Note: the PDK is modified. The flow below ran on ASAP7 with modified .lib files, in which the cells' delays, pin capacitances and power were randomly rescaled. The results are therefore not those of the original ASAP7. The other PDK files (.lef, .gds, wire RC) are unchanged.

`config.mk`:
```
export PLATFORM = asap7
export DESIGN_NAME = id_ex_stage
export DESIGN_NICKNAME = d
export VERILOG_FILES = /design/src/rtl/id_ex_stage_pkg.sv /design/src/rtl/id_ex_stage_hazard_detect.sv /design/src/rtl/id_ex_stage.sv
export SDC_FILE = /design/constraint.sdc
export NUM_CORES = 1
export LEC_CHECK = 0
export BUFFER_PORTS_ARGS = -buffer_cell BUFx4_ASAP7_75t_R
export CAP_MARGIN = 15
export CORE_UTILIZATION = 46
export CORNER = TC
export CTS_CLUSTER_SIZE = 25
export DETAILED_ROUTE_END_ITERATION = 8
export PLACE_DENSITY = 0.9
export SYNTH_ARGS = -nofsm -noshare
export SYNTH_HDL_FRONTEND = slang
export SYNTH_SLANG_ARGS = --single-unit
export TC_NLDM_LIB_FILES = /design/modified/asap7sc7p5t_AO_RVT_TT_nldm_211120.lib /design/modified/asap7sc7p5t_INVBUF_RVT_TT_nldm_220122.lib /design/modified/asap7sc7p5t_OA_RVT_TT_nldm_211120.lib /design/modified/asap7sc7p5t_SIMPLE_RVT_TT_nldm_211120.lib /design/modified/asap7sc7p5t_SEQ_RVT_TT_nldm_220123.lib
```
`constraint.sdc`:
```
# times in ps, capacitances in fF
create_clock -name clk -period 800 [get_ports clk]
set_input_delay 160 -clock clk [delete_from_list [all_inputs] [get_ports clk]]
set_output_delay 160 -clock clk [all_outputs]
set_load 1 [all_outputs]
```
`src/rtl/id_ex_stage_pkg.sv`:
```
// Shared decode enums and the ID/EX control bundle.
// CTRL_BUBBLE is the single definition of a NOP control word.
package id_ex_stage_pkg;

  typedef enum logic [6:0] {
    OP_LOAD   = 7'b0000011,
    OP_IMM    = 7'b0010011,
    OP_AUIPC  = 7'b0010111,
    OP_STORE  = 7'b0100011,
    OP_REG    = 7'b0110011,
    OP_LUI    = 7'b0110111,
    OP_BRANCH = 7'b1100011,
    OP_JALR   = 7'b1100111,
    OP_JAL    = 7'b1101111
  } opcode_t;

  typedef enum logic [2:0] {
    BR_NOP, BR_EQ, BR_NE, BR_LT, BR_GE, BR_LTU, BR_GEU
  } comp_op_t;

  typedef enum logic [1:0] {
    WRSRC_ALURES, WRSRC_MEM, WRSRC_PC4
  } reg_wr_src_t;

  typedef enum logic [1:0] {
    SRC1_REG1, SRC1_PC, SRC1_ZERO
  } alu_src1_t;

  typedef enum logic [1:0] {
    SRC2_REG2, SRC2_IMM, SRC2_FOUR
  } alu_src2_t;

  typedef enum logic [3:0] {
    ALU_NOP, ALU_ADD, ALU_SUB, ALU_AND, ALU_OR, ALU_XOR,
    ALU_SLL, ALU_SRL, ALU_SRA, ALU_SLT, ALU_SLTU, ALU_LUI
  } alu_op_t;

  typedef enum logic [2:0] {
    MEM_NOP, MEM_B, MEM_H, MEM_W, MEM_BU, MEM_HU
  } mem_op_t;

  typedef struct packed {
    logic        reg_do_write;
    logic        mem_do_write;
    logic        mem_do_read;
    logic        do_branch;
    logic        do_jump;
    comp_op_t    comp;
    reg_wr_src_t reg_wr_src;
    alu_src1_t   alu_src1;
    alu_src2_t   alu_src2;
    alu_op_t     alu;
    mem_op_t     mem;
  } ctrl_bundle_t;

  localparam ctrl_bundle_t CTRL_BUBBLE = '{
    reg_do_write: 1'b0,
    mem_do_write: 1'b0,
    mem_do_read:  1'b0,
    do_branch:    1'b0,
    do_jump:      1'b0,
    comp:         BR_NOP,
    reg_wr_src:   WRSRC_ALURES,
    alu_src1:     SRC1_REG1,
    alu_src2:     SRC2_REG2,
    alu:          ALU_NOP,
    mem:          MEM_NOP
  };

  // Invalid slots must never carry side-effecting control into EX.
  function automatic ctrl_bundle_t ctrl_or_bubble(input logic valid, input ctrl_bundle_t c);
    return valid ? c : CTRL_BUBBLE;
  endfunction

endpackage

```
`src/rtl/id_ex_stage_hazard_detect.sv`:
```
// Load-use hazard detection between the ID instruction and a load in EX.
module id_ex_stage_hazard_detect
  import id_ex_stage_pkg::*;
#(
  parameter int unsigned REG_ADDR_W = 5
) (
  input  logic                  i_id_valid,
  input  alu_src1_t             i_alu_src1,
  input  alu_src2_t             i_alu_src2,
  input  alu_op_t               i_alu_op,
  input  logic                  i_mem_do_write,
  input  logic                  i_do_branch,
  input  logic [REG_ADDR_W-1:0] i_rs1_addr,
  input  logic [REG_ADDR_W-1:0] i_rs2_addr,
  input  logic                  i_ex_valid,
  input  logic                  i_ex_mem_do_read,
  input  logic [REG_ADDR_W-1:0] i_ex_rd_addr,
  output logic                  o_hazard_c
);

  logic w_use_rs1;
  logic w_use_rs2;
  logic w_ex_load;

  // LUI ignores rs1 even though its source select may default to REG1.
  assign w_use_rs1 = i_id_valid && (i_alu_op != ALU_LUI) &&
                     ((i_alu_src1 == SRC1_REG1) || i_do_branch);
  assign w_use_rs2 = i_id_valid &&
                     ((i_alu_src2 == SRC2_REG2) || i_mem_do_write || i_do_branch);
  assign w_ex_load = i_ex_valid && i_ex_mem_do_read && (i_ex_rd_addr != '0);

  assign o_hazard_c = w_ex_load &&
                      ((w_use_rs1 && (i_rs1_addr == i_ex_rd_addr)) ||
                       (w_use_rs2 && (i_rs2_addr == i_ex_rd_addr)));

endmodule

```
`src/rtl/id_ex_stage.sv`:
```
// ID/EX pipeline register with load-use bubble insertion, EX-resolved squash
// and saturating stall/flush event counters.
module id_ex_stage
  import id_ex_stage_pkg::*;
#(
  parameter int unsigned XLEN       = 32,
  parameter int unsigned REG_ADDR_W = 5,
  parameter int unsigned CNT_W      = 32
) (
  input  logic                  clk,
  input  logic                  rst,
  input  logic                  id_valid,
  input  logic                  id_reg_do_write_ctrl,
  input  logic                  id_mem_do_write_ctrl,
  input  logic                  id_mem_do_read_ctrl,
  input  logic                  id_do_branch,
  input  logic                  id_do_jump,
  input  comp_op_t              id_comp_ctrl,
  input  reg_wr_src_t           id_reg_wr_src_ctrl,
  input  alu_src1_t             id_alu_src1_ctrl,
  input  alu_src2_t             id_alu_src2_ctrl,
  input  alu_op_t               id_alu_ctrl,
  input  mem_op_t               id_mem_ctrl,
  input  logic [XLEN-1:0]       id_pc,
  input  logic [XLEN-1:0]       id_rs1_data,
  input  logic [XLEN-1:0]       id_rs2_data,
  input  logic [XLEN-1:0]       id_imm,
  input  logic [REG_ADDR_W-1:0] id_rs1_addr,
  input  logic [REG_ADDR_W-1:0] id_rs2_addr,
  input  logic [REG_ADDR_W-1:0] id_rd_addr,
  input  logic                  ex_flush,
  output logic                  ex_valid,
  output logic                  ex_reg_do_write_ctrl,
  output logic                  ex_mem_do_write_ctrl,
  output logic                  ex_mem_do_read_ctrl,
  output logic                  ex_do_branch,
  output logic                  ex_do_jump,
  output comp_op_t              ex_comp_ctrl,
  output reg_wr_src_t           ex_reg_wr_src_ctrl,
  output alu_src1_t             ex_alu_src1_ctrl,
  output alu_src2_t             ex_alu_src2_ctrl,
  output alu_op_t               ex_alu_ctrl,
  output mem_op_t               ex_mem_ctrl,
  output logic [XLEN-1:0]       ex_pc,
  output logic [XLEN-1:0]       ex_rs1_data,
  output logic [XLEN-1:0]       ex_rs2_data,
  output logic [XLEN-1:0]       ex_imm,
  output logic [REG_ADDR_W-1:0] ex_rs1_addr,
  output logic [REG_ADDR_W-1:0] ex_rs2_addr,
  output logic [REG_ADDR_W-1:0] ex_rd_addr,
  output logic                  stall,
  output logic [CNT_W-1:0]      stall_count,
  output logic [CNT_W-1:0]      flush_count
);

  localparam logic [CNT_W-1:0] CNT_MAX = '1;

  ctrl_bundle_t          w_id_ctrl;
  logic                  w_hazard;
  logic                  w_stall;
  ctrl_bundle_t          r_ctrl;
  logic                  r_valid;
  logic [XLEN-1:0]       r_pc;
  logic [XLEN-1:0]       r_rs1_data;
  logic [XLEN-1:0]       r_rs2_data;
  logic [XLEN-1:0]       r_imm;
  logic [REG_ADDR_W-1:0] r_rs1_addr;
  logic [REG_ADDR_W-1:0] r_rs2_addr;
  logic [REG_ADDR_W-1:0] r_rd_addr;
  logic [CNT_W-1:0]      r_stall_count;
  logic [CNT_W-1:0]      r_flush_count;

  assign w_id_ctrl = '{
    reg_do_write: id_reg_do_write_ctrl,
    mem_do_write: id_mem_do_write_ctrl,
    mem_do_read:  id_mem_do_read_ctrl,
    do_branch:    id_do_branch,
    do_jump:      id_do_jump,
    comp:         id_comp_ctrl,
    reg_wr_src:   id_reg_wr_src_ctrl,
    alu_src1:     id_alu_src1_ctrl,
    alu_src2:     id_alu_src2_ctrl,
    alu:          id_alu_ctrl,
    mem:          id_mem_ctrl
  };

  id_ex_stage_hazard_detect #(
    .REG_ADDR_W (REG_ADDR_W)
  ) u_hazard_detect (
    .i_id_valid       (id_valid),
    .i_alu_src1       (id_alu_src1_ctrl),
    .i_alu_src2       (id_alu_src2_ctrl),
    .i_alu_op         (id_alu_ctrl),
    .i_mem_do_write   (id_mem_do_write_ctrl),
    .i_do_branch      (id_do_branch),
    .i_rs1_addr       (id_rs1_addr),
    .i_rs2_addr       (id_rs2_addr),
    .i_ex_valid       (r_valid),
    .i_ex_mem_do_read (r_ctrl.mem_do_read),
    .i_ex_rd_addr     (r_rd_addr),
    .o_hazard_c       (w_hazard)
  );

  // A squash makes the stalled ID instruction irrelevant, so flush wins.
  assign w_stall = w_hazard && !ex_flush;
  assign stall   = w_stall;

  always_ff @(posedge clk or posedge rst) begin
    if (rst) begin
      r_valid       <= 1'b0;
      r_ctrl        <= CTRL_BUBBLE;
      r_pc          <= '0;
      r_rs1_data    <= '0;
      r_rs2_data    <= '0;
      r_imm         <= '0;
      r_rs1_addr    <= '0;
      r_rs2_addr    <= '0;
      r_rd_addr     <= '0;
      r_stall_count <= '0;
      r_flush_count <= '0;
    end else begin
      if (ex_flush || w_stall) begin
        r_valid    <= 1'b0;
        r_ctrl     <= CTRL_BUBBLE;
        r_pc       <= '0;
        r_rs1_data <= '0;
        r_rs2_data <= '0;
        r_imm      <= '0;
        r_rs1_addr <= '0;
        r_rs2_addr <= '0;
        r_rd_addr  <= '0;
      end else begin
        r_valid    <= id_valid;
        r_ctrl     <= ctrl_or_bubble(id_valid, w_id_ctrl);
        r_pc       <= id_pc;
        r_rs1_data <= id_rs1_data;
        r_rs2_data <= id_rs2_data;
        r_imm      <= id_imm;
        r_rs1_addr <= id_rs1_addr;
        r_rs2_addr <= id_rs2_addr;
        r_rd_addr  <= id_rd_addr;
      end
      if (ex_flush && (r_flush_count != CNT_MAX)) begin
        r_flush_count <= r_flush_count + CNT_W'(1);
      end
      if (w_stall && (r_stall_count != CNT_MAX)) begin
        r_stall_count <= r_stall_count + CNT_W'(1);
      end
    end
  end

  assign ex_valid             = r_valid;
  assign ex_reg_do_write_ctrl = r_ctrl.reg_do_write;
  assign ex_mem_do_write_ctrl = r_ctrl.mem_do_write;
  assign ex_mem_do_read_ctrl  = r_ctrl.mem_do_read;
  assign ex_do_branch         = r_ctrl.do_branch;
  assign ex_do_jump           = r_ctrl.do_jump;
  assign ex_comp_ctrl         = r_ctrl.comp;
  assign ex_reg_wr_src_ctrl   = r_ctrl.reg_wr_src;
  assign ex_alu_src1_ctrl     = r_ctrl.alu_src1;
  assign ex_alu_src2_ctrl     = r_ctrl.alu_src2;
  assign ex_alu_ctrl          = r_ctrl.alu;
  assign ex_mem_ctrl          = r_ctrl.mem;
  assign ex_pc                = r_pc;
  assign ex_rs1_data          = r_rs1_data;
  assign ex_rs2_data          = r_rs2_data;
  assign ex_imm               = r_imm;
  assign ex_rs1_addr          = r_rs1_addr;
  assign ex_rs2_addr          = r_rs2_addr;
  assign ex_rd_addr           = r_rd_addr;
  assign stall_count          = r_stall_count;
  assign flush_count          = r_flush_count;

endmodule

```
`asap7_excerpts/config.mk`:
```
# Excerpt of asap7/config.mk
# A value set with ?= is a default, which the design's own settings replace.
export DONT_USE_CELLS          = *x1p*_ASAP7* *xp*_ASAP7*
export DONT_USE_CELLS          += SDF* ICG*
export IO_PLACER_H             ?= M4
export IO_PLACER_V             ?= M5
export MIN_ROUTING_LAYER       ?= M2
export MIN_CLK_ROUTING_LAYER   ?= M4
export MAX_ROUTING_LAYER       ?= M7
```
`asap7_excerpts/tech.lef`:
```
# Excerpt of asap7/lef/asap7_tech_1x_201209.lef
LAYER M2
  TYPE ROUTING ;
  DIRECTION HORIZONTAL ;
  WIDTH 0.018 ;
  PITCH 0.045 0.036 ;
END M2
LAYER M3
  TYPE ROUTING ;
  DIRECTION VERTICAL ;
  PITCH 0.036 ;
  WIDTH 0.018 ;
END M3
LAYER M4
  TYPE ROUTING ;
  DIRECTION HORIZONTAL ;
  PITCH 0.048 ;
  WIDTH 0.024 ;
END M4
LAYER M5
  TYPE ROUTING ;
  DIRECTION VERTICAL ;
  PITCH 0.048 ;
  WIDTH 0.024 ;
END M5
LAYER M6
  TYPE ROUTING ;
  DIRECTION HORIZONTAL ;
  PITCH 0.064 ;
  WIDTH 0.032 ;
END M6
LAYER M7
  TYPE ROUTING ;
  DIRECTION VERTICAL ;
  PITCH 0.064 ;
  WIDTH 0.032 ;
  TYPE ROUTING ;
  DIRECTION VERTICAL ;
END M7
# Excerpt of asap7/lef/asap7sc7p5t_28_R_1x_220121a.lef
SITE asap7sc7p5t
  CLASS CORE ;
  SIZE 0.054 BY 0.270 ;
END asap7sc7p5t
```
`asap7_excerpts/setRC.tcl`:
```
# Excerpt of asap7/setRC.tcl
# kohm/um and fF/um, for estimates until the routed wires are extracted.
set_layer_rc -layer M2 -resistance 4.62311E-02 -capacitance 1.84542E-01
set_layer_rc -layer M3 -resistance 3.63251E-02 -capacitance 1.53955E-01
set_layer_rc -layer M4 -resistance 2.03083E-02 -capacitance 1.89434E-01
set_layer_rc -layer M5 -resistance 1.93005E-02 -capacitance 1.71593E-01
set_layer_rc -layer M6 -resistance 1.18619E-02 -capacitance 1.76146E-01
set_layer_rc -layer M7 -resistance 1.25311E-02 -capacitance 1.47030E-01
set_wire_rc -signal -resistance 3.23151E-02 -capacitance 1.73323E-01
set_wire_rc -clock -resistance 5.13971E-02 -capacitance 1.44549E-01
```
`asap7_excerpts/modified/cells.lib`:
```
/* modified .lib (not the original values) */
/* Excerpt of the modified library that the flow read. Cells: for some kinds of gate, the type with
   the most instances after synthesis of the first run. It also covers part of the worst setup path
   after layout of the first run. Delay tables are given for some arcs of that path, cut to the rows
   and columns near its slews and loads. Of an arc's conditions, only those that set its delay on
   the path are kept. The other tables are samples, cut to their first index points. All files have
   the units and conditions of the first. Other cells, attributes and tables are omitted. */
/* /design/modified/asap7sc7p5t_AO_RVT_TT_nldm_211120.lib (modified) */
library (asap7sc7p5t_AO_RVT_TT_nldm_211120) {
  delay_model : table_lookup;
  capacitive_load_unit (1,ff);
  leakage_power_unit : "1pW";
  time_unit : "1ps";
  voltage_unit : "1V";
  nom_voltage : 0.7;
  lu_table_template (delay_template_7x7_x1) {
    variable_1 : input_net_transition;
    variable_2 : total_output_net_capacitance;
  }
  cell (AO21x1_ASAP7_75t_R) {
    area : 0.08748;
    leakage_power () {
      value : 123.76;
    }
    pin (Y) {
      direction : output;
      function : "(A1 * A2) + (B)";
    }
    pin (A1) {
      direction : input;
      capacitance : 0.400338;
      rise_capacitance : 0.400338;
      fall_capacitance : 0.394185;
    }
    pin (A2) {
      direction : input;
      capacitance : 0.410414;
      rise_capacitance : 0.410414;
      fall_capacitance : 0.410119;
    }
    pin (B) {
      direction : input;
      capacitance : 0.410931;
      rise_capacitance : 0.406447;
      fall_capacitance : 0.410931;
    }
  }
  cell (AOI21x1_ASAP7_75t_R) {
    area : 0.11664;
    pin (Y) {
      direction : output;
      function : "(!A1 * !B) + (!A2 * !B)";
      timing () {
        related_pin : "A1";
        timing_sense : negative_unate;
        timing_type : combinational;
        cell_rise (delay_template_7x7_x1) {
          index_1 ("20, 40");
          index_2 ("1.44, 2.88, 5.76");
          values ( \
            "18.3038, 24.7057, 37.3349", \
            "22.4183, 30.0433, 43.0208" \
          );
        }
      }
    }
    pin (A1) {
      direction : input;
      capacitance : 0.801014;
      rise_capacitance : 0.791158;
      fall_capacitance : 0.801014;
    }
    pin (A2) {
      direction : input;
      capacitance : 0.693568;
      rise_capacitance : 0.693568;
      fall_capacitance : 0.692975;
    }
    pin (B) {
      direction : input;
      capacitance : 0.816746;
      rise_capacitance : 0.816746;
      fall_capacitance : 0.815328;
    }
  }
}
/* /design/modified/asap7sc7p5t_INVBUF_RVT_TT_nldm_220122.lib (modified) */
library (asap7sc7p5t_INVBUF_RVT_TT_nldm_211120) {
  lu_table_template (delay_template_7x7_x1) {
    variable_1 : input_net_transition;
    variable_2 : total_output_net_capacitance;
  }
  power_lut_template (power_template_7x7_x1) {
    variable_1 : input_transition_time;
    variable_2 : total_output_net_capacitance;
  }
  cell (BUFx2_ASAP7_75t_R) {
    area : 0.0729;
    leakage_power () {
      value : 171.897;
    }
    pin (Y) {
      direction : output;
      function : "A";
    }
    pin (A) {
      direction : input;
      capacitance : 0.373995;
      rise_capacitance : 0.373995;
      fall_capacitance : 0.373961;
    }
  }
  cell (BUFx4_ASAP7_75t_R) {
    area : 0.10206;
    pin (Y) {
      direction : output;
      function : "A";
      timing () {
        related_pin : "A";
        timing_sense : positive_unate;
        timing_type : combinational;
        cell_rise (delay_template_7x7_x1) {
          index_1 ("20, 40");
          index_2 ("2.88, 5.76, 11.52");
          values ( \
            "25.4998, 28.8512, 34.5828", \
            "31.3373, 34.6891, 40.4467" \
          );
        }
      }
    }
    pin (A) {
      direction : input;
      capacitance : 0.377126;
      rise_capacitance : 0.377126;
      fall_capacitance : 0.377016;
    }
  }
  cell (INVx1_ASAP7_75t_R) {
    area : 0.04374;
    leakage_power () {
      value : 86.97;
    }
    pin (Y) {
      direction : output;
      function : "!A";
      timing () {
        related_pin : "A";
        timing_sense : negative_unate;
        timing_type : combinational;
        cell_rise (delay_template_7x7_x1) {
          index_1 ("5, 10");
          index_2 ("0.72, 1.44, 2.88");
          values ( \
            "8.08137, 11.5143, 18.2233", \
            "10.1783, 13.5906, 20.2561" \
          );
        }
      }
      internal_power () {
        related_pin : "A";
        rise_power (power_template_7x7_x1) {
          index_1 ("5, 10, 20");
          index_2 ("0.72, 1.44");
          values ( \
            "0.168991, 0.173412", \
            "0.161569, 0.165741", \
            "0.158967, 0.161604" \
          );
        }
      }
    }
    pin (A) {
      direction : input;
      capacitance : 0.452547;
      rise_capacitance : 0.452547;
      fall_capacitance : 0.452342;
    }
  }
}
/* /design/modified/asap7sc7p5t_OA_RVT_TT_nldm_211120.lib (modified) */
library (asap7sc7p5t_OA_RVT_TT_nldm_211120) {
  lu_table_template (delay_template_7x7_x1) {
    variable_1 : input_net_transition;
    variable_2 : total_output_net_capacitance;
  }
  cell (OAI21x1_ASAP7_75t_R) {
    area : 0.11664;
    leakage_power () {
      value : 121.874;
    }
    pin (Y) {
      direction : output;
      function : "(!A1 * !A2) + (!B)";
      timing () {
        related_pin : "A1";
        timing_sense : negative_unate;
        timing_type : combinational;
        cell_rise (delay_template_7x7_x1) {
          index_1 ("5, 10, 20");
          index_2 ("0.72, 1.44, 2.88");
          values ( \
            "11.778, 15.0268, 21.4744", \
            "13.5074, 16.7888, 23.2771", \
            "17.0945, 20.5462, 27.0571" \
          );
        }
      }
    }
    pin (A1) {
      direction : input;
      capacitance : 1.07903;
      rise_capacitance : 1.07903;
      fall_capacitance : 1.06414;
    }
    pin (A2) {
      direction : input;
      capacitance : 0.923922;
      rise_capacitance : 0.923922;
      fall_capacitance : 0.923849;
    }
    pin (B) {
      direction : input;
      capacitance : 1.21317;
      rise_capacitance : 1.21109;
      fall_capacitance : 1.21317;
    }
  }
}
/* /design/modified/asap7sc7p5t_SIMPLE_RVT_TT_nldm_211120.lib (modified) */
library (asap7sc7p5t_SIMPLE_RVT_TT_nldm_211120) {
  lu_table_template (delay_template_7x7_x1) {
    variable_1 : input_net_transition;
    variable_2 : total_output_net_capacitance;
  }
  power_lut_template (power_template_7x7_x1) {
    variable_1 : input_transition_time;
    variable_2 : total_output_net_capacitance;
  }
  cell (AND2x2_ASAP7_75t_R) {
    area : 0.08748;
    leakage_power () {
      value : 152.782;
    }
    pin (Y) {
      direction : output;
      function : "(A * B)";
      timing () {
        related_pin : "A";
        timing_sense : positive_unate;
        timing_type : combinational;
        cell_rise (delay_template_7x7_x1) {
          index_1 ("5, 10");
          index_2 ("1.44, 2.88");
          values ( \
            "22.5648, 26.7258", \
            "23.9714, 28.1198" \
          );
        }
      }
      internal_power () {
        related_pin : "B";
        rise_power (power_template_7x7_x1) {
          index_1 ("5, 10");
          index_2 ("1.44, 2.88");
          values ( \
            "0.171595, 0.179364", \
            "0.168281, 0.175964" \
          );
        }
      }
    }
    pin (A) {
      direction : input;
      capacitance : 0.454326;
      rise_capacitance : 0.454326;
      fall_capacitance : 0.441897;
    }
    pin (B) {
      direction : input;
      capacitance : 0.494743;
      rise_capacitance : 0.494463;
      fall_capacitance : 0.494743;
    }
  }
  cell (NAND2x1_ASAP7_75t_R) {
    area : 0.08748;
    leakage_power () {
      value : 113.132;
    }
    pin (Y) {
      direction : output;
      function : "(!A) + (!B)";
      timing () {
        related_pin : "A";
        timing_sense : negative_unate;
        timing_type : combinational;
        cell_rise (delay_template_7x7_x1) {
          index_1 ("5, 10");
          index_2 ("0.72, 1.44, 2.88");
          values ( \
            "15.1506, 19.4783, 27.9193", \
            "17.655, 22.1248, 30.5377" \
          );
        }
      }
    }
    pin (A) {
      direction : input;
      capacitance : 0.712932;
      rise_capacitance : 0.712932;
      fall_capacitance : 0.686859;
    }
    pin (B) {
      direction : input;
      capacitance : 0.713038;
      rise_capacitance : 0.711967;
      fall_capacitance : 0.713038;
    }
  }
  cell (NOR2x1_ASAP7_75t_R) {
    area : 0.08748;
    leakage_power () {
      value : 78.7803;
    }
    pin (Y) {
      direction : output;
      function : "(!A * !B)";
      timing () {
        related_pin : "A";
        timing_sense : negative_unate;
        timing_type : combinational;
        cell_rise (delay_template_7x7_x1) {
          index_1 ("5, 10");
          index_2 ("0.72, 1.44");
          values ( \
            "7.97669, 10.388", \
            "9.26898, 11.6994" \
          );
        }
      }
    }
    pin (A) {
      direction : input;
      capacitance : 0.700952;
      rise_capacitance : 0.67462;
      fall_capacitance : 0.700952;
    }
    pin (B) {
      direction : input;
      capacitance : 0.712026;
      rise_capacitance : 0.712026;
      fall_capacitance : 0.710297;
    }
  }
  cell (OR3x1_ASAP7_75t_R) {
    area : 0.08748;
    leakage_power () {
      value : 80.0171;
    }
    pin (Y) {
      direction : output;
      function : "(A) + (B) + (C)";
      timing () {
        related_pin : "C";
        timing_sense : positive_unate;
        timing_type : combinational;
        cell_fall (delay_template_7x7_x1) {
          index_1 ("10, 20");
          index_2 ("0.72, 1.44, 2.88");
          values ( \
            "27.0388, 30.3838, 35.9175", \
            "28.9811, 32.3215, 37.8323" \
          );
        }
      }
    }
    pin (A) {
      direction : input;
      capacitance : 0.585594;
      rise_capacitance : 0.585594;
      fall_capacitance : 0.583518;
    }
    pin (B) {
      direction : input;
      capacitance : 0.547531;
      rise_capacitance : 0.536326;
      fall_capacitance : 0.547531;
    }
    pin (C) {
      direction : input;
      capacitance : 0.547815;
      rise_capacitance : 0.535563;
      fall_capacitance : 0.547815;
    }
  }
  cell (TIEHIx1_ASAP7_75t_R) {
    area : 0.04374;
    leakage_power () {
      value : 0.771613;
    }
    pin (H) {
      direction : output;
      function : "1";
    }
  }
  cell (XNOR2x2_ASAP7_75t_R) {
    area : 0.16038;
    leakage_power () {
      value : 288.575;
    }
    pin (Y) {
      direction : output;
      function : "(A * B) + (!A * !B)";
      timing () {
        related_pin : "A";
        timing_sense : negative_unate;
        timing_type : combinational;
        when : "!B";
        cell_fall (delay_template_7x7_x1) {
          index_1 ("40, 80, 160");
          index_2 ("1.44, 2.88");
          values ( \
            "44.9283, 48.6936", \
            "51.7142, 55.4653", \
            "61.2167, 64.9786" \
          );
        }
      }
    }
    pin (A) {
      direction : input;
      capacitance : 0.661405;
      rise_capacitance : 0.658507;
      fall_capacitance : 0.661405;
    }
    pin (B) {
      direction : input;
      capacitance : 0.639437;
      rise_capacitance : 0.639437;
      fall_capacitance : 0.568324;
    }
  }
}
/* /design/modified/asap7sc7p5t_SEQ_RVT_TT_nldm_220123.lib (modified) */
library (asap7sc7p5t_SEQ_RVT_TT_nldm_220123) {
  lu_table_template (delay_template_7x7) {
    variable_1 : input_net_transition;
    variable_2 : total_output_net_capacitance;
  }
  power_lut_template (passive_power_template_7x1) {
    variable_1 : input_transition_time;
  }
  cell (DFFASRHQNx1_ASAP7_75t_R) {
    area : 0.37908;
    leakage_power () {
      value : 328.953;
    }
    pin (QN) {
      direction : output;
      function : "IQN";
      timing () {
        related_pin : "CLK";
        timing_sense : non_unate;
        timing_type : rising_edge;
        cell_rise (delay_template_7x7) {
          index_1 ("10, 20, 40");
          index_2 ("2.88, 5.76");
          values ( \
            "92.088, 111.557", \
            "96.7296, 116.192", \
            "104.422, 123.89" \
          );
        }
      }
    }
    pin (CLK) {
      direction : input;
      capacitance : 0.416609;
      rise_capacitance : 0.416609;
      fall_capacitance : 0.414986;
      internal_power () {
        when : "(!D * !RESETN * !SETN * !QN)";
        rise_power (passive_power_template_7x1) {
          index_1 ("5, 10");
          values ( \
            "0.360469, 0.356546" \
          );
        }
      }
    }
    pin (D) {
      direction : input;
      capacitance : 0.505511;
      rise_capacitance : 0.505511;
      fall_capacitance : 0.50288;
    }
    pin (RESETN) {
      direction : input;
      capacitance : 0.665811;
      rise_capacitance : 0.665811;
      fall_capacitance : 0.663592;
    }
    pin (SETN) {
      direction : input;
      capacitance : 0.971505;
      rise_capacitance : 0.969516;
      fall_capacitance : 0.971505;
    }
    ff (IQN,IQNN) {
      clear : "!SETN";
      clocked_on : "CLK";
      next_state : "!D";
      preset : "!RESETN";
    }
  }
}
```
The following results are with the modified .lib, not the original.
* The excerpt's cells in the synthesized netlist of the first run *
cells by type
  cell                           count  area (µm²)
  INVx1                          234    10.235
  DFFASRHQNx1                    229    86.809
  AND2x2                         155    13.559
  XNOR2x2                        54     8.661
  BUFx2                          34     2.479
  OR3x1                          22     1.925
  NOR2x1                         11     0.962
  OAI21x1                        6      0.700
  NAND2x1                        5      0.437
  AO21x1                         3      0.262
  AOI21x1                        2      0.233
  TIEHIx1                        1      0.044
  types not in the excerpt (19)  104    11.416
  all cells                      860    137.723

* Slew, load and delay along the final worst setup path of the first run *
Extracted parasitics: loads include the wires, and delays are computed at the effective capacitance, not at the whole load.

start of the path
  kind = flip-flop to output port
  clock arrival at the launching flip-flop = 73.8 ps

arcs
  cell         pins       edges         wire delay to the input (ps)  input transition (ps)  fanout  output load (fF)  cell delay (ps)  arrival at the output (ps)
  DFFASRHQNx1  CLK to QN  rise to rise  0.0                           11.4                   4       4.54              103.7            177.5
  XNOR2x2      A to Y     rise to fall  0.6                           76.4                   1       0.71              49.2             227.3
  OR3x1        C to Y     fall to fall  0.1                           11.1                   1       0.74              27.3             254.6
  OR4x1        C to Y     fall to fall  0.1                           11.1                   2       2.38              42.1             296.8
  AOI21x1      A1 to Y    fall to rise  0.7                           24.7                   3       2.15              22.5             320.0
  BUFx4        A to Y     rise to rise  0.3                           30.0                   1       1.90              27.2             347.5

end of the path
  data arrival time = 347.9 ps
  data required time = 640.0 ps
  setup slack = 292.1 ps

The following results are with the modified .lib, not the original.
==> flow_summary.toml, run 1 <==
[worst_setup_path]
path_cells = "XNOR2x2 > OR3x1 > OR4x1 > AOI21x1 > BUFx4"
crit_type = "reg -> out"
crit_required_ps = 640
end_kind = "output pin"
slowest_delay_ps = 104
r2r_start = "stall_count[8]$_DFFE_PP0P_"
cp.arrival_ps = 348
cp_top_family = "flip-flops"
cp_slowest_cell = "DFFASRHQNx1"
worst-path-buf-inv = 1
startpoint = "ex_rd_addr[4]$_DFF_PP0_"
start_kind = "flop"
crit_fanout = 4

[clocking]
cts.sinks = 229
post_cts_resized = 0
cts_buffer_depth = 3
htreeDepth = 2
cts_buffers = 36
clock_latency_ps = 75
tritoncts = "done"
postCtsSetupBuffers = 0
root_buffer = "BUFx4"
ctsHoldBuffers = 0
clk_transition_reported_paths_ps = 11

[layout]
nFillCells = 1205
n_antenna_cell = 0
multi_input_area_um2 = 37.6
final_cell_count_no_fill = 1633
area_growth_pct = 43.4
seqCellArea_um2 = 86.8
final_cell_mix = "BUFx4, INVx1, DFFASRHQNx1, TIEHIx1, AND2x2"
final_common_cell = "BUFx4"
drive_gt1_frac = 0.457
nNetsFinal = 1655

[sta]
setup_violations = 0
rsz0062_at_grt = "false"
fin_crit_sh = 0.635
hold_viol = 0
worstMarginPinSlew_ps = 502
final_max_slew_viol_count = 112
period_needed_ps = 508
setup_tns_ps = 0
relSlewSlack = -0.568
max_clock_freq_mhz = 1970
worst_clock_skew_ps = 5.65

[floorplanning]
pin_count = 398
core_um2 = 293
row_count = 63
fp.dieW_um = 19.3
die_y_um = 19.3
initial_core_util = 0.470
die_area_um2 = 373

[yosys]
avgSynthCellArea_um2 = 0.160
postSynthCellCount = 860
synth_seq_area_share = 0.630
yosys.area_share.simple = 0.185
synth_compound_area_frac = 0.0129
synth_area_leaders = "DFFASRHQNx1, AND2x2, INVx1"
synth_comb_area_leader = "simple AND/OR/NAND/NOR gates"
ys_types = 31
synth_xor_area_frac = 0.0752
yosysTopAreaCell = "DFFASRHQNx1"
synth-adder-area-share = 0
ys_ff_latch = 229
ys_warn_count = 1
synth.top_cell.area_share = 0.630
syn_area_um2 = 138

[worst_hold_path]
worstHoldStart = "flush_count[26]$_DFFE_PP0P_"
hp-class = "reg -> reg"

[power]
p_per_area_nw_per_um2 = 4400
p_leak_uw = 0.184
vdd_drop_max_mv = 2.16

[drt]
wirelength_um = 3430
drt_iter0_markers = 266
drc = 0
post_drt_via_cell_ratio = 5.92
drtAntennaViolNets = 0
dr.pass1.iters = 4
vias = 9660
wire_per_inst_um = 2.10

[global_route]
first_global_vias = 9431
grt_first_pass_wirelength_um = 5110
grt_max_degree = 166
track_usage = 0.110
overflow = 0

[place]
place_hpwl_um = 2660
io_buffers = 397
gp_congestion = 0.592
placedCellCount = 1575

[run_status]
violations = "slew limit"
outcome = "finished, violations left"

[flow_run]
maxCapViolations = 0
report_power, final:
part           internal, uW  total, uW  leakage, uW  switching [uW]
clock                   249        356       0.0135             107
combinational          99.0        149        0.129            49.6
sequential              352        363       0.0421            11.2
metrics by stage:
| step | area, um^2 | util | hold WS, ps | total power (uW) | setup slack [ps] |
|---|---|---|---|---|---|
| after detailed placement | 189 | 0.646 | 87.3 | 517 | 273 |
| final | 197 | 0.674 | 90.2 | 869 | 292 |
| after global placement | 189 | 0.646 | 84.7 | 515 | 279 |
| after CTS | 197 | 0.674 | 88.5 | 871 | 281 |
| after global routing | 197 | 0.674 | 94.1 | 892 | 273 |
| after floorplan | 148 | - | 81.1 | 434 | 327 |
sequential cells by signal (all words and copies together) (netlist names), 3 cells and up:
signal / flops
ex_imm: 32
ex_rs1_addr: 5
flush_count: 32
ex_alu_ctrl: 4
ex_mem_ctrl: 3
stall_count: 32
ex_rd_addr: 5
ex_pc: 32
ex_rs2_data: 32
ex_rs1_data: 32
ex_rs2_addr: 5
ex_comp_ctrl: 3
path summary, 6_finish.rpt:
check	depth (start not counted)	to	slack, ps
min in group asynchronous	2	ex_rs1_data[10]$_DFF_PP0_	94
worst min register to register	1	flush_count[26]$_DFFE_PP0P_	90
worst max-delay path	5	stall	292
worst min-delay path	1	flush_count[26]$_DFFE_PP0P_	90
worst max register to register	6	stall_count[4]$_DFFE_PP0P_	324
max in group asynchronous	3	stall_count[28]$_DFFE_PP0P_	435
Yosys cell counts:
cell type    number
AND5x1            2
NOR3x1            1
AND4x1            3
NAND3x2           1
OR5x2             1
INVx2             2
XOR2x2            4
OR4x1            18
NOR2x1           11
AO21x1            3
OR2x2             3
OA21x2            2
OAI21x1           6
NAND2x1           5
OR3x1            22
BUFx2            34
AOI21x1           2
XNOR2x1           6
AND2x2          155
OR4x2             6
INVx1           234
AND3x1           31
BUFx3             3
AO221x1           1
BUFx6f            1
XNOR2x2          54
TIEHIx1           1
DFFASRHQNx1     229
OA211x2           2
OR2x4             1
OR5x1            16
logic make-up (layout without fill, tap and decap cells):
logic type      Yosys count  count (layout)
buf+inv                 274             693
xor+xnor                 64              64
compound gates           16              16
other cells               1             229
flops                   229             229
simple gates            276             276
routing by layer:
| metal | vias up | track usage | share of wire | routed length (um) |
|---|---|---|---|---|
| M4 | 281 | 0.0608 | 0.17 | 568 |
| M7 | - | 0.00123 | 0.0015 | 5 |
| M1 | 3521 | - | - | - |
| M2 | 4972 | 0.217 | 0.28 | 952 |
| M6 | 6 | 0 | 0 | 0 |
| M3 | 870 | 0.213 | 0.46 | 1580 |
| M5 | 10 | 0.0547 | 0.094 | 322 |
area by class of cell:
class                   instances  area share
flip-flops and latches        229       0.440
tie cells                     229      0.0507
multi-input cells             356       0.191
clock inverters                 4     0.00148
clock buffers                  54      0.0394
inverters                     236      0.0528
well taps                     126      0.0186
repair buffers                399       0.207
worst register-to-register path, stage by stage, from the launching register on:
cell         delay (ps)
DFFASRHQNx1         112
OR5x1                54
OR4x1                54
NOR2x1               19
AO221x1             123
OR5x1                68
XNOR2x2              24
Note: power is estimated with default switching activity, not from simulation.
==> run 2: changes to the inputs <==
--- a/config.mk
+++ b/config.mk
@@ -5,13 +5,14 @@
 export SDC_FILE = /design/constraint.sdc
 export NUM_CORES = 1
 export LEC_CHECK = 0
+export ABC_AREA = 1
 export BUFFER_PORTS_ARGS = -buffer_cell BUFx4_ASAP7_75t_R
 export CAP_MARGIN = 15
-export CORE_UTILIZATION = 46
+export CORE_UTILIZATION = 53
 export CORNER = TC
 export CTS_CLUSTER_SIZE = 25
 export DETAILED_ROUTE_END_ITERATION = 8
-export PLACE_DENSITY = 0.9
+export PLACE_DENSITY = 0.95
 export SYNTH_ARGS = -nofsm -noshare
 export SYNTH_HDL_FRONTEND = slang
 export SYNTH_SLANG_ARGS = --single-unit
==> constraint.sdc (replaced) <==
# times in ps, capacitances in fF
create_clock -name clk -period 490 [get_ports clk]
set_input_delay 98 -clock clk [delete_from_list [all_inputs] [get_ports clk]]
set_output_delay 98 -clock clk [all_outputs]
set_load 1 [all_outputs]
The following results are with the modified .lib, not the original.
==> run 2 against run 1 <==
  * The run now ends clean
  * Sequential power is 66% higher
  * Critical path depth is 2 higher
  * Clock skew is 1.3 ps lower
  * Flip-flop and latch count unchanged
  * Global-route usage is 1.4 points higher
  * Via count is 17% higher
==> flow_summary.toml, run 2 <==
[run_status]
outcome = "complete, no violations"

[yosys]
ys_warn_count = 1
synth_xor_area_frac = 0.0466
synth.most_common_cell = "INVx1"
ys_async_sr_fraction = 1.00
ys_types = 30
synthTopCellsByCount = "INVx1, DFFASRHQNx1, NOR2x1"
ys_ff_latch = 229
synth_seq_area_share = 0.537
synth_compound_area_frac = 0.0229
syn_area_um2 = 162
postSynthCellCount = 1119
synth.top_cell.area_share = 0.537
synth-adder-area-share = 0
avgSynthCellArea_um2 = 0.144
yosys.area_share.simple = 0.293
yosysTopAreaCell = "DFFASRHQNx1"
synth_area_leaders = "DFFASRHQNx1, NOR2x1, AND2x2"
ys.flop_type = "DFFASRHQNx1"
synth_comb_area_leader = "simple AND/OR/NAND/NOR gates"

[drt]
post_drt_via_cell_ratio = 5.95
wire_per_inst_um = 2.04
wirelength_um = 3880
dr.pass1.iters = 4
drc = 0
drtAntennaViolNets = 0
m3_wirelength_um = 1900
drt-m2-wl_um = 1110
vias = 11335
drt_iter0_markers = 243
dr_wl_m4_um = 614

[clocking]
root_buffer = "BUFx4"
clock_latency_ps = 75
ctsHoldBuffers = 0
htreeDepth = 2
cts_buffer_depth = 3
post_cts_resized = 0
tritoncts = "done"
postCtsSetupBuffers = 0
cts.sinks = 229
cts_buffers = 36
clk_transition_reported_paths_ps = 12

[sta]
period_needed_ps = 421
fin_crit_sh = 0.859
max_clock_freq_mhz = 2380
worst_clock_skew_ps = 4.37
hold_viol = 0
setup_violations = 0
setup_tns_ps = 0
whs_ps = 33.3
final_max_slew_viol_count = 0
worstMarginPinSlew_ps = 188
relSlewSlack = 0.412
rsz0062_at_grt = "false"

[place]
place_hpwl_um = 3040
gp_congestion = 0.597
io_buffers = 397
placedCellCount = 1847

[layout]
drive_gt1_frac = 0.402
final_cell_count_no_fill = 1906
final_util = 0.740
area_growth_pct = 37.5
nFillCells = 1250
n_antenna_cell = 0
final_common_cell = "BUFx4"
final_cell_mix = "BUFx4, INVx1, DFFASRHQNx1, TIEHIx1, NOR2x1"
nNetsFinal = 1925

[worst_setup_path]
regToRegSetupSlack_ps = 92
end_kind = "output pin"
r2r_start = "stall_count[1]$_DFFE_PP0P_"
path_cells = "XNOR2x2 > NOR2x1 > NAND2x1 > NOR2x1 > NOR2x1 > NOR2x2 > BUFx4"
timing.rr.end = "stall_count[18]$_DFFE_PP0P_"
cp_top_family = "flip-flops"
crit_required_ps = 392
crit_fanout = 4
worst-path-buf-inv = 1
start_kind = "flop"
worstRegToRegCells = 11
path_common_cell = "NOR2x1"
crit_type = "reg -> out"
path_depth = 7
cp.arrival_ps = 323
slowest_delay_ps = 94
cp_slowest_cell = "DFFASRHQNx1"

[global_route]
first_global_vias = 11185
grt_max_degree = 94
track_usage = 0.123
grt_first_pass_wirelength_um = 5930
overflow = 0

[floorplanning]
pin_count = 398
core_um2 = 300
die_y_um = 19.5
fp.dieW_um = 19.5
die_area_um2 = 379
initial_core_util = 0.538
row_count = 64

[flow_run]
maxCapViolations = 0

[worst_hold_path]
hp-class = "in -> async"

[power]
p_leak_uw = 0.203
p_per_area_nw_per_um2 = 6850
vdd_drop_max_mv = 2.95
==> run 2: changes by cell type in the layout (fill, tap and decap cells not counted), sizes merged, moves of 32 or more <==
| cell | delta |
|---|---|
| NAND2 | +34 |
| XOR2 | +32 |
| NOR3 | +45 |
| INV | +63 |
| XNOR2 | -49 |
| NOR2 | +177 |
==> run 2: layout make-up <==
type,instances,area [um^2],share of cell area
well taps,128,3.73,0.0168
repair buffers,403,41.4,0.186
flip-flops and latches,229,86.8,0.390
clock buffers,56,8.12,0.0365
inverters,300,13.5,0.0606
clock inverters,3,0.219,0.000983
multi-input cells,558,58.6,0.264
tie cells,229,10.0,0.0450
==> run 2: kinds of logic after synthesis <==
group | after synthesis
AND/OR/NAND/NOR | 479
buffers and inverters | 331
flip-flops | 229
XOR/XNOR | 47
AO/OA/AOI/OAI | 32
other | 1
==> run 2: where the power goes <==
| group | leakage, uW | switching [uW] | total (uW) | internal (uW) |
|---|---|---|---|---|
| clock | 0.0140 | 182 | 606 | 424 |
| sequential | 0.0415 | 22.9 | 603 | 580 |
| combinational | 0.148 | 120 | 315 | 195 |
==> run 2: metrics by stage <==
| step | instance area [um^2] | setup WS, ps | power (uW) |
|---|---|---|---|
| 2_1_floorplan | 172 | 79.3 | 773 |
| 3_3_place_gp | 214 | 109 | 918 |
| 3_5_place_dp | 214 | 101 | 926 |
| 4_1_cts | 222 | 62.3 | 1530 |
| 5_1_grt | 222 | 48.3 | 1560 |
| 6_report | 222 | 69.0 | 1520 |
==> run 2: worst max path at each step <==
| stage | to | slack (ps) | startpoint |
|---|---|---|---|
| after floorplan | ex_alu_ctrl[0]$_DFF_PP0_ | 79 | rst |
| final | stall | 69 | ex_rd_addr[2]$_DFF_PP0_ |
| after global placement | stall_count[18]$_DFFE_PP0P_ | 109 | stall_count[1]$_DFFE_PP0P_ |
| after detailed placement | stall_count[18]$_DFFE_PP0P_ | 101 | stall_count[1]$_DFFE_PP0P_ |
| after CTS | stall | 62 | ex_rd_addr[2]$_DFF_PP0_ |
| after global routing | stall | 48 | ex_rd_addr[2]$_DFF_PP0_ |
==> run 2: worst register-to-register path, stage by stage, from the launching register on <==
cell and delay, ps:
DFFASRHQNx1 95, NOR2x2 18, NAND2x2 27, NOR3x1 24, INVx2 15, NOR3x1 15
INVx3 15, NOR3x2 33, NOR2x2 46, INVx4 52, NOR2x1 24, NOR2x1 10
==> run 2: layer usage <==
metal | vias to the layer above | GRT usage | part of all wire
M1 | 4228 | - | -
M2 | 5971 | 0.227 | 0.29
M3 | 890 | 0.255 | 0.49
M4 | 244 | 0.0778 | 0.16
M5 | 2 | 0.0485 | 0.065
M6 | 0 | 0 | 0
M7 | - | 0 | 0
==> run 3: changes to the inputs <==
--- a/config.mk
+++ b/config.mk
@@ -6,13 +6,13 @@
 export NUM_CORES = 1
 export LEC_CHECK = 0
 export ABC_AREA = 1
-export BUFFER_PORTS_ARGS = -buffer_cell BUFx4_ASAP7_75t_R
 export CAP_MARGIN = 15
-export CORE_UTILIZATION = 53
+export CORE_UTILIZATION = 55
 export CORNER = TC
 export CTS_CLUSTER_SIZE = 25
 export DETAILED_ROUTE_END_ITERATION = 8
-export PLACE_DENSITY = 0.95
+export DONT_BUFFER_PORTS = 1
+export PLACE_DENSITY = 0.85
 export SYNTH_ARGS = -nofsm -noshare
 export SYNTH_HDL_FRONTEND = slang
 export SYNTH_SLANG_ARGS = --single-unit
The following results are with the modified .lib, not the original.
==> run 3 against run 2 <==
  * Flip-flop and latch count did not move
  * Largest power group unchanged
  * Routed wire length fell by 15%
  * Maximum frequency rose by 5.5%
  * Count of clock-buffer cells in the layout fell by 1
  * Combinational power fell by 43%
  * Sequential power barely moved
  * Die area fell by 3.3%
  * Global-route usage fell by 1.6 points
==> flow_summary.toml, run 3 (synthesized netlist as in run 2, its figures left out) <==
[run_status]
outcome = "complete, no violations"

[sta]
setup_tns_ps = 0
final_max_slew_viol_count = 0
setup_slack_ps = 91.0
setup_violations = 0
worst_clock_skew_ps = 4.73
relSlewSlack = 0.545
max_clock_freq_mhz = 2510
rsz0062_at_grt = "false"
fin_crit_sh = 0.814
worstMarginPinSlew_ps = 146
hold_viol = 0
period_needed_ps = 399

[clocking]
post_cts_resized = 0
ctsHoldBuffers = 0
cts_buffers = 36
htreeDepth = 2
cts.sinks = 229
tritoncts = "done"
root_buffer = "BUFx4"
clock_latency_ps = 75
postCtsSetupBuffers = 0
clk_transition_reported_paths_ps = 12
cts_buffer_depth = 3

[layout]
nFillCells = 1392
drive_gt1_frac = 0.232
final_common_cell = "INVx1"
final_cell_count_no_fill = 1512
n_antenna_cell = 0
area_growth_pct = 13.0
nNetsFinal = 1532
final_cell_mix = "INVx1, DFFASRHQNx1, TIEHIx1"

[worst_setup_path]
path_cells = "NOR2x2 > NAND2x2 > NOR3x1 > INVx2 > NOR3x1 > INVx3 > NOR3x2 > NOR2x2 > INVx4 > NOR2x1 > NOR2x1"
crit_required_ps = 540
end_kind = "flop"
crit_fanout = 17
cp_top_family = "simple AND/OR/NAND/NOR gates"
crit_type = "reg -> reg"
cp.arrival_ps = 449
worst-path-buf-inv = 3
cp_slowest_cell = "DFFASRHQNx1"
slowest_delay_ps = 95
regToRegSetupSlack_ps = 91
start_kind = "flop"

[drt]
drt-m2-wl_um = 937
drt_iter0_markers = 207
wire_per_inst_um = 2.19
drtAntennaViolNets = 0
vias = 9512
dr_wl_m4_um = 636
wirelength_um = 3310
m3_wirelength_um = 1460
post_drt_via_cell_ratio = 6.29
drc = 0
dr.pass1.iters = 3

[flow_run]
maxCapViolations = 0

[floorplanning]
die_area_um2 = 367
row_count = 63
die_y_um = 19.1
pin_count = 398
core_um2 = 291
initial_core_util = 0.555
fp.dieW_um = 19.1

[global_route]
first_global_vias = 9276
overflow = 0
grt_max_degree = 70
grt_first_pass_wirelength_um = 4980
track_usage = 0.108

[power]
vdd_drop_max_mv = 3.96
power_uw = 1400
p_per_area_nw_per_um2 = 7680
p_leak_uw = 0.132

[place]
place_hpwl_um = 2660
placedCellCount = 1452
io_buffers = 0
gp_congestion = 0.592
post-place-ws_ps = 98.0

[worst_hold_path]
hp-class = "in -> async"
run 3: cell count changes in the layout (fill, tap and decap cells not counted), sizes merged:
| cell | change |
|---|---|
| INV | +2 |
| BUF | -394 |
run 3: final timing paths:
check,start,end,cells after the start
min reg2reg,stall_count[30]$_DFFE_PP0P_,stall_count[30]$_DFFE_PP0P_,2
max reg2reg,stall_count[1]$_DFFE_PP0P_,stall_count[28]$_DFFE_PP0P_,11
max in group asynchronous,rst,flush_count[25]$_DFFE_PP0P_,2
min in group clk,id_alu_src1_ctrl[0],ex_alu_src1_ctrl[0]$_DFF_PP0_,1
max,stall_count[1]$_DFFE_PP0P_,stall_count[28]$_DFFE_PP0P_,11
min,rst,stall_count[26]$_DFFE_PP0P_,1
run 3: stage by stage:
step           hold slack, ps   util  area (um^2)
2_1_floorplan            79.1      -          172
3_3_place_gp             82.8  0.598          174
3_5_place_dp             84.9  0.598          174
4_1_cts                  7.09  0.628          183
5_1_grt                  1.92  0.628          183
6_report                 6.13  0.628          183
run 3: cell type report:
type	instances	area (um^2)	area share
multi-input combinational	558	58.6	0.321
tie	229	10.0	0.0548
inverter	300	13.5	0.0737
sequential	229	86.8	0.475
tap	126	3.67	0.0201
clock inverter	5	0.394	0.00215
timing repair buffer	10	1.46	0.00798
clock buffer	55	8.27	0.0452
run 3: power by group:
group | total, uW | leakage, uW | internal, uW | switching (uW)
Combinational | 181 | 0.0759 | 79.4 | 101
Clock | 620 | 0.0147 | 440 | 180
Sequential | 602 | 0.0415 | 580 | 22.6
Total | 1400 | 0.132 | 1100 | 304
run 3: routing by layer:
metal | global-route usage | part of all wire
M2 | 0.206 | 0.28
M5 | 0.0464 | 0.082
M4 | 0.0779 | 0.19
M3 | 0.206 | 0.44
M6 | 0 | 0
M7 | 0 | 0
